<file path="config.mk">
export PLATFORM = asap7
export DESIGN_NAME = multicycle_ctrl
export DESIGN_NICKNAME = d
export VERILOG_FILES = /design/src/rtl/mips_defs.sv /design/src/rtl/mc_out_decode.sv /design/src/rtl/multicycle_ctrl.sv
export SDC_FILE = /design/constraint.sdc
export NUM_CORES = 1
export LEC_CHECK = 0
export BUFFER_PORTS_ARGS = -buffer_cell BUFx4_ASAP7_75t_R
export CAP_MARGIN = 20
export CELL_PAD_IN_SITES_DETAIL_PLACEMENT = 1
export CELL_PAD_IN_SITES_GLOBAL_PLACEMENT = 1
export CORE_MARGIN = 1
export CORE_UTILIZATION = 34
export CORNER = BC
export CTS_CLUSTER_DIAMETER = 40
export DETAILED_ROUTE_END_ITERATION = 8
export PLACE_DENSITY_LB_ADDON = 0.1
export SYNTH_ARGS = -nofsm -noshare
export SYNTH_HDL_FRONTEND = slang
export SYNTH_SLANG_ARGS = --single-unit
</file>
<file path="constraint.sdc">
# times in ps, capacitances in fF
create_clock -name clk -period 210 [get_ports clk]
set_input_delay 31.5 -clock clk [delete_from_list [all_inputs] [get_ports clk]]
set_output_delay 31.5 -clock clk [all_outputs]
set_load 1 [all_outputs]
</file>
<file path="src/rtl/mips_defs.sv">
// Shared encodings for the multicycle MIPS controller:
// opcodes, FSM states, datapath mux selects and the control bundle.
package mips_defs;

  localparam logic [5:0] OP_RTYPE = 6'b000000;
  localparam logic [5:0] OP_LW    = 6'b100011;
  localparam logic [5:0] OP_SW    = 6'b101011;
  localparam logic [5:0] OP_BEQ   = 6'b000100;
  localparam logic [5:0] OP_J     = 6'b000010;
  localparam logic [5:0] OP_ADDI  = 6'b001000;

  typedef enum logic [3:0] {
    S_IDLE   = 4'd0,
    S_FETCH  = 4'd1,
    S_DECODE = 4'd2,
    S_MEMADR = 4'd3,
    S_MEMRD  = 4'd4,
    S_MEMWB  = 4'd5,
    S_MEMWR  = 4'd6,
    S_EXEC   = 4'd7,
    S_ALUWB  = 4'd8,
    S_BRANCH = 4'd9,
    S_JUMP   = 4'd10,
    S_ADDIEX = 4'd11,
    S_ADDIWB = 4'd12,
    S_TRAP   = 4'd13
  } state_e;

  localparam logic [1:0] ALU_ADD   = 2'b00;
  localparam logic [1:0] ALU_SUB   = 2'b01;
  localparam logic [1:0] ALU_FUNCT = 2'b10;

  localparam logic [1:0] SRCB_B      = 2'b00;
  localparam logic [1:0] SRCB_4      = 2'b01;
  localparam logic [1:0] SRCB_IMM    = 2'b10;
  localparam logic [1:0] SRCB_IMM_SH = 2'b11;

  localparam logic [1:0] PCS_ALU    = 2'b00;
  localparam logic [1:0] PCS_ALUOUT = 2'b01;
  localparam logic [1:0] PCS_JUMP   = 2'b10;

  typedef struct packed {
    logic       iord;
    logic       mem_read;
    logic       mem_write;
    logic       ir_write;
    logic       reg_dst;
    logic       reg_write;
    logic       mem_to_reg;
    logic       alu_src_a;
    logic [1:0] alu_src_b;
    logic [1:0] alu_op;
    logic [1:0] pc_source;
    logic       pc_en;
  } ctrl_t;

endpackage

</file>
<file path="src/rtl/mc_out_decode.sv">
// Moore output decode of the multicycle controller; only the IR/PC
// enables look at mem_ready and zero.
module mc_out_decode
  import mips_defs::*;
(
  input  state_e state,
  input  logic   mem_ready,
  input  logic   zero,
  output ctrl_t  ctrl
);

  always_comb begin
    ctrl = '0;
    unique case (state)
      S_FETCH: begin
        ctrl.mem_read  = 1'b1;
        ctrl.alu_src_b = SRCB_4;
        ctrl.alu_op    = ALU_ADD;
        ctrl.pc_source = PCS_ALU;
        ctrl.ir_write  = mem_ready;
        ctrl.pc_en     = mem_ready;
      end
      S_DECODE: begin
        ctrl.alu_src_b = SRCB_IMM_SH;
        ctrl.alu_op    = ALU_ADD;
      end
      S_MEMADR, S_ADDIEX: begin
        ctrl.alu_src_a = 1'b1;
        ctrl.alu_src_b = SRCB_IMM;
        ctrl.alu_op    = ALU_ADD;
      end
      S_MEMRD: begin
        ctrl.mem_read = 1'b1;
        ctrl.iord     = 1'b1;
      end
      S_MEMWB: begin
        ctrl.mem_to_reg = 1'b1;
        ctrl.reg_write  = 1'b1;
      end
      S_MEMWR: begin
        ctrl.mem_write = 1'b1;
        ctrl.iord      = 1'b1;
      end
      S_EXEC: begin
        ctrl.alu_src_a = 1'b1;
        ctrl.alu_src_b = SRCB_B;
        ctrl.alu_op    = ALU_FUNCT;
      end
      S_ALUWB: begin
        ctrl.reg_dst   = 1'b1;
        ctrl.reg_write = 1'b1;
      end
      S_ADDIWB: begin
        ctrl.reg_write = 1'b1;
      end
      S_BRANCH: begin
        ctrl.alu_src_a = 1'b1;
        ctrl.alu_src_b = SRCB_B;
        ctrl.alu_op    = ALU_SUB;
        ctrl.pc_source = PCS_ALUOUT;
        ctrl.pc_en     = zero;
      end
      S_JUMP: begin
        ctrl.pc_source = PCS_JUMP;
        ctrl.pc_en     = 1'b1;
      end
      default: ctrl = '0;
    endcase
  end

endmodule

</file>
<file path="src/rtl/multicycle_ctrl.sv">
// Multicycle MIPS control FSM: next-state, sticky illegal flag and
// retired-instruction counter; outputs come from mc_out_decode.
module multicycle_ctrl
  import mips_defs::*;
#(
  parameter int CNT_W = 16
) (
  input  logic             clk,
  input  logic             rst,
  input  logic [5:0]       op,
  input  logic             zero,
  input  logic             mem_ready,
  output logic             iord,
  output logic             mem_read,
  output logic             mem_write,
  output logic             ir_write,
  output logic             reg_dst,
  output logic             reg_write,
  output logic             mem_to_reg,
  output logic             alu_src_a,
  output logic [1:0]       alu_src_b,
  output logic [1:0]       alu_op,
  output logic [1:0]       pc_source,
  output logic             pc_en,
  output logic [3:0]       state,
  output logic             illegal,
  output logic [CNT_W-1:0] retired
);

  state_e           state_q, state_d;
  logic             illegal_q, illegal_d;
  logic [CNT_W-1:0] retired_q, retired_d;
  logic             done;
  ctrl_t            ctrl;

  always_comb begin
    state_d = state_q;
    unique case (state_q)
      S_IDLE:   state_d = S_FETCH;
      S_FETCH:  if (mem_ready) state_d = S_DECODE;
      S_DECODE: begin
        unique case (op)
          OP_RTYPE:     state_d = S_EXEC;
          OP_LW, OP_SW: state_d = S_MEMADR;
          OP_BEQ:       state_d = S_BRANCH;
          OP_J:         state_d = S_JUMP;
          OP_ADDI:      state_d = S_ADDIEX;
          default:      state_d = S_TRAP;
        endcase
      end
      // op is expected stable since DECODE; anything else traps
      S_MEMADR: begin
        if (op == OP_LW)      state_d = S_MEMRD;
        else if (op == OP_SW) state_d = S_MEMWR;
        else                  state_d = S_TRAP;
      end
      S_MEMRD:  if (mem_ready) state_d = S_MEMWB;
      S_MEMWR:  if (mem_ready) state_d = S_FETCH;
      S_EXEC:   state_d = S_ALUWB;
      S_ADDIEX: state_d = S_ADDIWB;
      S_MEMWB, S_ALUWB, S_ADDIWB,
      S_BRANCH, S_JUMP:
                state_d = S_FETCH;
      S_TRAP:   state_d = S_TRAP;
      default:  state_d = S_IDLE;
    endcase
  end

  always_comb begin
    done = (state_d == S_FETCH) &&
           (state_q inside {S_MEMWB, S_MEMWR, S_ALUWB,
                            S_ADDIWB, S_BRANCH, S_JUMP});
    retired_d = retired_q + {{(CNT_W-1){1'b0}}, done};
    illegal_d = illegal_q | (state_d == S_TRAP);
  end

  always_ff @(posedge clk or negedge rst) begin
    if (!rst) begin
      state_q   <= S_IDLE;
      illegal_q <= 1'b0;
      retired_q <= '0;
    end else begin
      state_q   <= state_d;
      illegal_q <= illegal_d;
      retired_q <= retired_d;
    end
  end

  mc_out_decode u_dec (
    .state     (state_q),
    .mem_ready (mem_ready),
    .zero      (zero),
    .ctrl      (ctrl)
  );

  assign iord       = ctrl.iord;
  assign mem_read   = ctrl.mem_read;
  assign mem_write  = ctrl.mem_write;
  assign ir_write   = ctrl.ir_write;
  assign reg_dst    = ctrl.reg_dst;
  assign reg_write  = ctrl.reg_write;
  assign mem_to_reg = ctrl.mem_to_reg;
  assign alu_src_a  = ctrl.alu_src_a;
  assign alu_src_b  = ctrl.alu_src_b;
  assign alu_op     = ctrl.alu_op;
  assign pc_source  = ctrl.pc_source;
  assign pc_en      = ctrl.pc_en;
  assign state      = state_q;
  assign illegal    = illegal_q;
  assign retired    = retired_q;

endmodule

</file>
After elaboration in Yosys (flattened, before gate mapping) --
Index checks and enable logic that the tools add are counted.
Storage, ports and cells: register bits 21, word-level logic and storage cells 53, output and inout bits 36, input port bits 10
Operators by class: reduce and logical (&&, ||, !) cells 11, muxes and demuxes 17, equal/unequal tests 20, add/subtract/negate cells 1, bitwise logic cells 1
Operators with widths (count):
- one-hot mux 4 bit (5 select lines) | 2
- one-hot mux 4 bit (9 select lines) | 1
- equality test 4 bit (second input constant) | 7
- 2-to-1 mux 4 bit | 5
- adder 16 x 1 -> 16 bit | 1
- equality test 4 x 3 -> 1 bit (second input constant) | 4
- equality test 6 bit (second input constant) | 2
- one-hot mux 3 bit (3 select lines) | 1
- equality test 4 x 1 -> 1 bit (second input constant) | 2
- equality test 4 x 2 -> 1 bit (second input constant) | 2
- 2-to-1 mux 1 bit | 8
- OR reduction 2 bit | 4
- equality test 6 x 2 -> 1 bit (second input constant) | 1
- equality test 6 x 3 -> 1 bit (second input constant) | 1
- equality test 6 x 4 -> 1 bit (second input constant) | 1
- zero test 6 bit | 1
- nonzero test 6 bit | 1
- OR reduction 6 bit | 1
- zero test 4 bit | 1
- OR reduction 4 bit | 1
- OR reduction 3 bit | 1
- logical AND 1 bit | 1
- OR 1 bit | 1

Depth between registers and ports, before layout --
Gate-level depths: netlist of the first run.
depth in word-level cells 7, mapped depth 8, gate-level depth less buffers 6

Cells and area by module --
Synthesis of the first run repeated with hierarchy kept, for this count alone.
Second synthesis, totals: cell total of the unflattened synthesis 166, area total of the unflattened synthesis 21.870 um2
By module, submodules not included:
- multicycle_ctrl | cells each 134, instances 1, sequential area each 7.961 um2, area an instance 18.998 um2
- mc_out_decode | cells each 32, instances 1, sequential area each 0.000 um2, area an instance 2.872 um2

Least setup slack after synthesis of the first run --
No wires, ideal clock.
path type flip-flop to flip-flop, from register state_q[1], in the netlist state[1], to register retired_q[8], in the netlist retired[8], library setup time 15.2 ps, buffers on the path 2, cell stages (with the launch flop) 9, setup slack -10.5 ps, data arrival time 205.2 ps, required time 194.8 ps, cell sequence DFFASRHQNx1 BUFx12f INVx8 OA21x2 OR4x1 OR3x2 BUFx6f OR4x1 XNOR2x1
Between the ends: word-level cells in the longest chain between the ends 6
RTL lines:
- from (decl) | RTL line multicycle_ctrl.sv:30 | state_e state_q, state_d;
- from (signal assigned) | RTL line multicycle_ctrl.sv:83 | state_q <= state_d;
- equality test 4 x 3 -> 1 bit (tied with other cells) | RTL line multicycle_ctrl.sv:38, multicycle_ctrl.sv:71
- OR reduction 6 bit (no line)
- one-hot mux 4 bit (9 select lines) | RTL line multicycle_ctrl.sv:38 | unique case (state_q)
- equality test 4 x 1 -> 1 bit | RTL line multicycle_ctrl.sv:70 | done = (state_d == S_FETCH) &&
- logical AND 1 bit * | RTL line multicycle_ctrl.sv:70
- adder 16 x 1 -> 16 bit * | RTL line multicycle_ctrl.sv:73 | retired_d = retired_q + {{(CNT_W-1){1'b0}}, done};
- named net retired_d[8] | RTL line multicycle_ctrl.sv:32 | logic [CNT_W-1:0] retired_q, retired_d;
- to (signal assigned) | RTL line multicycle_ctrl.sv:85 | retired_q <= retired_d;
- to (decl) | RTL line multicycle_ctrl.sv:32
Mark *: on every way through the listed nets, which the timed path passes. The rest lies on a longest branch.

Final worst setup path of the first run --
from register state_q[0], in the netlist state[0], to register retired_q[11], in the netlist retired[11]
Same word-level chain as after synthesis.

==> results of run 1 <==
synthesized netlist by cell type:
cell          n
INVx1        22
DFFASRHQNx1  21
AND2x2       17
OR3x1        10
AO21x1        9
AND3x1        8
XNOR2x2       8
OR4x1         6
XNOR2x1       6
NOR2x1        5
OA211x2       4
OA21x2        4
OR5x1         4
OAI21x1       3
OR2x2         3
AO221x1       2
AOI211x1      2
BUFx6f        2
OR3x2         2
AO22x1        1
AO31x2        1
AO32x1        1
BUFx12f       1
BUFx2         1
BUFx3         1
BUFx4         1
BUFx4f        1
INVx2         1
INVx8         1
NAND2x1       1
OR3x4         1
OR4x2         1
TIEHIx1       1
worst paths after layout:
| check | slack [ps] | cells after the start | endpoint |
|---|---|---|---|
| hold reg to reg | 43 | 2 | retired[15] |
| hold / removal | 10 | 2 | retired[14] |
| max in group asynchronous | 187 | 2 | state[3] |
| min in group clk | 29 | 3 | state[2] |
| setup / recovery | -21 | 8 | retired[11] |
| setup reg to reg | -21 | 8 | retired[11] |
routing by layer:
layer | wire [µm] | global-route usage
M2 | 211 | 0.150
M4 | 34 | 0.0221
M5 | 22 | 0.0204
M7 | 0 | 0
M3 | 263 | 0.135
M6 | 0 | 0
logic make-up (layout without fill, tap and decap cells):
group                  count (synthesis)  count (layout)
AO/OA/AOI/OAI                         27              27
XOR/XNOR                              14              14
buffers and inverters                 31             115
flip-flops                            21              21
other                                  1              21
AND/OR/NAND/NOR                       58              59
through the flow:
stage	cells	hold WS, ps	power (mW)
after CTS	310	11.1	1.29
after floorplan	172	14.6	0.807
after detailed placement	289	40.8	1.11
after global routing	313	10.1	1.36
final	313	10.4	1.32
after global placement	289	40.7	1.10
registers in the layout (all words and copies together), names as in the netlist:
| name | count |
|---|---|
| retired | 16 |
| illegal | 1 |
| state | 4 |
critical path, cell delays in order (launching register included):
cell	delay, ps
DFFASRHQNx1	46
BUFx6f	17
BUFx6f	12
BUFx6f	12
OA211x2	25
OA21x2	18
OR3x2	32
OR5x1	34
XNOR2x2	22
area by class of cell:
type,instances,area (µm²),share of cell area
multi-input combinational,100,11.3,0.350
clock buffer,4,0.292,0.00903
tap,56,1.63,0.0506
inverter,24,1.21,0.0375
tie,21,0.919,0.0284
sequential,21,7.96,0.247
timing repair buffer,87,8.97,0.278
repair_timing:
item,CTS,global route
gates cloned,1,0
resized for setup,21,6
hold buffers,1,0
setup buffers,15,3
setup endpoints to repair,26,27
pin swaps,14,10
endpoints found under the hold margin,10,0
where the power goes:
part	switching (mW)	internal, mW
Sequential	0.0523	0.251
Clock	0.0462	0.0256
Combinational	0.363	0.579
==> results_dict.tcl, run 1 <==
set metrics [dict create \
    io_buffer_count 45 \
    start_kind "register" \
    floorplan.rows 28 \
    netlist_area_um2 21.0 \
    cp.arrival_ps 254 \
    numCtsBuffers 3 \
    initial_core_util 0.356 \
    yosysSeqAreaShare 0.380 \
    final_cell_area_um2 32.3 \
    synthTopCellsByArea "DFFASRHQNx1 (38%), AND2x2 (7.1%), XNOR2x2 (6.1%)" \
    synthAdderAreaFrac 0 \
    dr_total_vias 1808 \
    critical_path_peak_fanout 6 \
    finalCritPeriodShare 1.10 \
    end_kind "register" \
    dieArea_um2 97.0 \
    placed_area_um2 29.4 \
    vdd_drop_max_v 0.00582 \
    final_common_cell "BUFx4" \
    ys_ff_latch 21 \
    power_density_mw_per_mm2 40800 \
    overflow 0 \
    detail_route.wl_per_cell_um 1.70 \
    drv_cap 0 \
    final_util 0.549 \
    cts_tree "done" \
    dpl_worst_slack_ps -20.7 \
    die_width_um 9.85 \
    fillers 427 \
    syn_inst 152 \
    setup_violations 23 \
    crit_type "register to register" \
    finalSetupTns_ps -340 \
    grt_usage 0.0675 \
    area_growth_pct 54.1 \
    synth_top_area_share 0.380 \
    outcome "complete, but fails checks" \
    synth_area_per_cell_um2 0.138 \
    fmax_mhz 4330 \
    violations "setup timing" \
    grt_max_degree 22 \
    via_per_inst 5.78 \
    die_h_um 9.85 \
    grt_pass1_vias 1803 \
    r2r-start "state[0]" \
    synth_comb_area_leader "simple AND/OR/NAND/NOR gates" \
    antenna_cells 0 \
    synth_compound_area_frac 0.150 \
    clkTransAtPathRegs_ps 26 \
    insertion_delay_ps 35 \
    crit_start "state[0]" \
    io_pins 46 \
    nets 268 \
    yosys.area.top_type "DFFASRHQNx1" \
    synth_cell_types 33 \
    dp_hpwl_um 399 \
    place_congestion 0.561 \
    fin_skew_ps 2.75 \
    synthXorXnorAreaFrac 0.111 \
    maxSlewViolCount 0 \
    final_antenna_net_count 0 \
    final_cell_mix "BUFx4 (42), BUFx3 (30), DFFASRHQNx1 (21), TIEHIx1 (21), INVx1 (20)" \
    crit_required_ps 233 \
    final_hold_viol_count 0 \
    core_um2 58.8 \
    cts_sinks 21 \
    drtIter0Drc 28 \
    clock_path_buffers 2 \
    rsz0062_at_grt "yes" \
    slew_headroom 0.826 \
    drc 0 \
    synth_warnings 1 \
    power.leakage_nw 22.0 \
    htree_num_levels 1 \
    ctsRootBufferMaster "BUFx2" \
    hold_path.class "primary input to async pin" \
    fin_ws_ps -21.1 \
    period_needed_ps 231 \
    wl_um 531 \
    grt_pass1_wl_um 862 \
    worst_slew_pin_slew_ps 55.8 \
    synthSimpleGateAreaFrac 0.257 \
    dr.pass1.iters 3 \
    layout-drive-gt1-share 0.541 \
]
(Power assumes the default switching activity.)
==> run 2, diff against run 1 <==
--- a/config.mk
+++ b/config.mk
@@ -14,2 +14,3 @@
 export CORNER = BC
+export CTS_BUF_LIST = BUFx4_ASAP7_75t_R
 export CTS_CLUSTER_DIAMETER = 40
==> constraint.sdc (replaced) <==
# times in ps, capacitances in fF
create_clock -name clk -period 210 [get_ports clk]
set_input_delay 10.5 -clock clk [delete_from_list [all_inputs] [get_ports clk]]
set_output_delay 10.5 -clock clk [all_outputs]
set_load 1 [all_outputs]
==> results_dict.tcl, run 2 (synthesis gave the netlist of run 1 again) <==
set metrics [dict create \
    outcome "complete, but fails checks" \
    violations "setup timing" \
    reg2reg_depth 6 \
    nets 263 \
    setup_violations 16 \
    crit_type "register to register" \
    dr_total_vias 1816 \
    die_width_um 9.85 \
    io_pins 46 \
    drtIter0Drc 22 \
    final_cell_area_um2 32.1 \
    cts_sinks 21 \
    hold_path_end "state[2]" \
    floorplan.rows 28 \
    clock_path_buffers 2 \
    via_per_inst 5.90 \
    dp_hpwl_um 396 \
    grt_max_degree 22 \
    cp.arrival_ps 252 \
    io_buffer_count 45 \
    final_hold_viol_count 0 \
    detail_route.wl_per_cell_um 1.70 \
    core_um2 58.8 \
    r2r-start "state[1]" \
    vdd_drop_max_v 0.00752 \
    drv_cap 0 \
    grt_usage 0.0669 \
    rsz0062_at_grt "yes" \
    period_needed_ps 226 \
    dr.pass1.iters 2 \
    insertion_delay_ps 40 \
    drc 0 \
    power.leakage_nw 21.9 \
    final_cell_mix "BUFx4 (45), BUFx3 (26), DFFASRHQNx1 (21), TIEHIx1 (21), INVx1 (20)" \
    placed_area_um2 29.2 \
    cts_tree "done" \
    r2r_setup_slack_ps -16 \
    critical_path_peak_fanout 8 \
    largest_reg_flops 16 \
    finalCritPeriodShare 1.08 \
    worst_slew_pin_slew_ps 67.9 \
    hold_path.class "primary input to register" \
    die_h_um 9.85 \
    overflow 0 \
    crit_required_ps 236 \
    area_growth_pct 53.3 \
    fin_skew_ps 2.20 \
    power_density_mw_per_mm2 41200 \
    ctsRootBufferMaster "BUFx4" \
    grt_pass1_vias 1775 \
    grt_pass1_wl_um 845 \
    reg2reg_to "retired[4]" \
    maxSlewViolCount 0 \
    clkTransAtPathRegs_ps 17 \
    numCtsBuffers 3 \
    end_kind "register" \
    placed_cells_incl_taps 287 \
    dieArea_um2 97.0 \
    min-delay-start "op[2]" \
    start_kind "register" \
    instances_no_fill 308 \
    fin_ws_ps -16.1 \
    slew_headroom 0.788 \
    htree_num_levels 1 \
    holdPathStages 3 \
    antenna_cells 0 \
    place_congestion 0.566 \
    initial_core_util 0.356 \
    wl_um 525 \
    final_antenna_net_count 0 \
    fmax_mhz 4420 \
    layout-drive-gt1-share 0.532 \
    worst_hold_slack_ps 5.72 \
    final_common_cell "BUFx4" \
]
-- run 2: changes by cell type in the layout (fill, tap and decap cells not counted), sizes merged --
cell  change
BUF       -5
-- run 2: repair_timing --
item | in CTS | in global routing
hold buffers | 2 | 0
hold endpoints to repair | 21 | 0
gates resized for setup | 15 | 13
setup endpoints to repair | 20 | 20
cloned | 1 | 0
pin swaps | 14 | 9
setup buffers | 12 | 2
-- run 2: worst max-delay path by stage --
stage                         from         end  slack [ps]
final                     state[1]  retired[4]         -16
after floorplan           state[1]  retired[8]          -8
after CTS                 state[1]  retired[4]         -15
after detailed placement  state[0]  retired[4]         -21
after global placement    state[0]  retired[4]         -20
after global routing      state[1]  retired[4]         -20
-- run 2: routing by layer --
metal  vias up  global-route usage  wire [µm]
M1         682                   -          -
M2         996               0.142        198
M3         106               0.138        263
M4          32              0.0258         43
M5           0              0.0178         19
M6           0                   0          0
M7           -                   0          0
-- run 2: layout make-up --
| type | count | area, µm² |
|---|---|---|
| tap | 56 | 1.63 |
| timing repair buffer | 82 | 8.35 |
| inverter | 24 | 1.25 |
| fill | 440 | 26.7 |
| tie | 21 | 0.919 |
| clock buffer | 4 | 0.408 |
| multi-input combinational | 100 | 11.6 |
| sequential | 21 | 7.96 |
-- run 2: worst max-delay path, cell delays in order (launching register included) --
cell,delay [ps]
DFFASRHQNx1,53
BUFx3,25
OA211x2,24
OA21x2,20
OR3x2,33
OR3x4,36
XNOR2x2,21
-- run 2: power breakdown --
group          switching [mW]  internal (mW)
Combinational           0.360          0.563
Sequential             0.0573          0.251
Clock                  0.0452         0.0456
Total                   0.463          0.860
-- run 2: per-stage QoR --
step	TNS (ps)	total power, mW	utilization	worst slack [ps]
final	-158	1.32	0.546	-16.1
after global routing	-232	1.37	0.546	-19.7
after CTS	-141	1.30	0.536	-15.3
after detailed placement	-173	1.11	0.497	-21.2
after global placement	-162	1.10	0.497	-20.2
after floorplan	-58.7	0.807	-	-8.08
==> run 3, diff against run 2 <==
Clock period 210 ps to 200 ps, I/O delays scaled along.
==> results_dict.tcl, run 3 (synthesis gave the netlist of run 1 again) <==
set metrics [dict create \
    final_cell_mix "BUFx4 (41), BUFx3 (23), DFFASRHQNx1 (21), TIEHIx1 (21), INVx1 (20)" \
    wl_um 528 \
    cp.arrival_ps 252 \
    largest_reg_flops 16 \
    crit_start "state[0]" \
    fillers 427 \
    combPwrFrac 0.704 \
    fmax_mhz 4440 \
    dr.pass1.iters 3 \
    violations "setup timing" \
    clkTransAtPathRegs_ps 17 \
    dr_total_vias 1761 \
    maxSlewViolCount 0 \
    final_common_cell "BUFx4" \
    p_seq_frac 0.228 \
    drtIter0Drc 16 \
    p_switching_uw 492 \
    numCtsBuffers 3 \
    grt_pass1_wl_um 861 \
    start_kind "register" \
    finalSetupTns_ps -311 \
    io_pins 46 \
    hold_path.class "primary input to register" \
    layout-drive-gt1-share 0.536 \
    floorplan.rows 28 \
    outcome "complete, but fails checks" \
    dieArea_um2 97.0 \
    via_per_inst 5.72 \
    power_density_mw_per_mm2 43600 \
    rsz0062_at_grt "yes" \
    finalCritPeriodShare 1.13 \
    reg2reg_to "retired[4]" \
    r2r-start "state[0]" \
    worst_hold_slack_ps 5.57 \
    reg2reg_depth 6 \
    r2r_setup_slack_ps -25 \
    pwr-share-clk 0.068 \
    final_util 0.554 \
    area_growth_pct 55.3 \
    fin_skew_ps 1.83 \
    period_needed_ps 225 \
    cts_sinks 21 \
    power_mw 1.42 \
    crit_type "register to register" \
    io_buffer_count 45 \
    grt_pass1_vias 1839 \
    drc 0 \
    overflow 0 \
    detail_route.wl_per_cell_um 1.71 \
    crit_path_end "retired[4]" \
    crit_required_ps 226 \
    clock_path_buffers 2 \
    vdd_drop_max_v 0.00892 \
    final_antenna_net_count 0 \
    final_hold_viol_count 0 \
    fin_ws_ps -25.2 \
    antenna_cells 0 \
    nets 263 \
    worst_slew_pin_slew_ps 68.3 \
    place_congestion 0.536 \
    htree_num_levels 1 \
    grt_usage 0.0672 \
    dp_hpwl_um 409 \
    swShare 0.347 \
    die_h_um 9.85 \
    die_width_um 9.85 \
    p_int_uw 926 \
    power.leakage_nw 22.6 \
    core_um2 58.8 \
    setup_violations 21 \
    grt_max_degree 22 \
    critical_path_peak_fanout 6 \
    drv_cap 0 \
    cts_tree "done" \
    insertion_delay_ps 39 \
    end_kind "register" \
    slew_headroom 0.786 \
    ctsRootBufferMaster "BUFx4" \
    initial_core_util 0.356 \
]
-- run 3: power groups by stage --
stage | Sequential, mW | Clock, mW | Combinational, mW
2_1_floorplan | 0.321 | 0 | 0.527
3_3_place_gp | 0.325 | 0 | 0.822
3_5_place_dp | 0.327 | 0 | 0.830
4_1_cts | 0.323 | 0.0970 | 0.967
5_1_grt | 0.329 | 0.102 | 1.04
6_report | 0.323 | 0.0961 | 0.999
-- run 3: stage by stage --
step	cells	cell area, µm²	setup slack [ps]
detailed placement	287	29.1	-34.1
global route	308	32.5	-29.5
finish	308	32.5	-25.2
global placement	287	29.1	-30.5
CTS	306	31.9	-23.6
floorplan	172	21.8	-18.0
-- run 3: final cells by class --
cell class / instances / area (µm²) / share of cell area
clock buffers: 4 / 0.408 / 0.0125
inverters: 24 / 1.20 / 0.0367
multi-input cells: 100 / 11.7 / 0.358
flip-flops and latches: 21 / 7.96 / 0.245
well taps: 56 / 1.63 / 0.0502
tie cells: 21 / 0.919 / 0.0282
repair buffers: 82 / 8.76 / 0.269
-- run 3: critical path: stages, from the launching register on --
cell and delay, ps:
DFFASRHQNx1 53, AND2x2 23, OA21x2 18, OR4x1 29
OR3x2 33, OR3x4 36, XNOR2x2 21
-- run 3: per-layer routing --
metal  GRT usage  vias to the layer above  wire (µm)
M7             0                        -          0
M6             0                        0          0
M5        0.0186                        0         25
M4        0.0204                       31         28
M3         0.134                       81        259
M2         0.153                      966        215
M1             -                      683          -
-- run 3: how the worst min path moves through the flow --
stage | start | endpoint | slack (ps) | cells past startpoint
floorplan | rst | illegal | -7 | 0
global placement | rst | retired[14] | 19 | 1
detailed placement | rst | retired[14] | 19 | 1
CTS | op[2] | state[2] | 6 | 3
global route | op[2] | state[2] | 6 | 3
finish | op[2] | state[2] | 6 | 3
-- run 3: what timing repair did --
item                                   4_1_cts  5_1_grt
setup buffers                               12        3
setup endpoints to repair                   24       24
endpoints found under the hold margin       21        0
hold buffers                                 2        0
gates cloned                                 1        0
gates resized for setup                     32       13
pin swaps                                   13       12
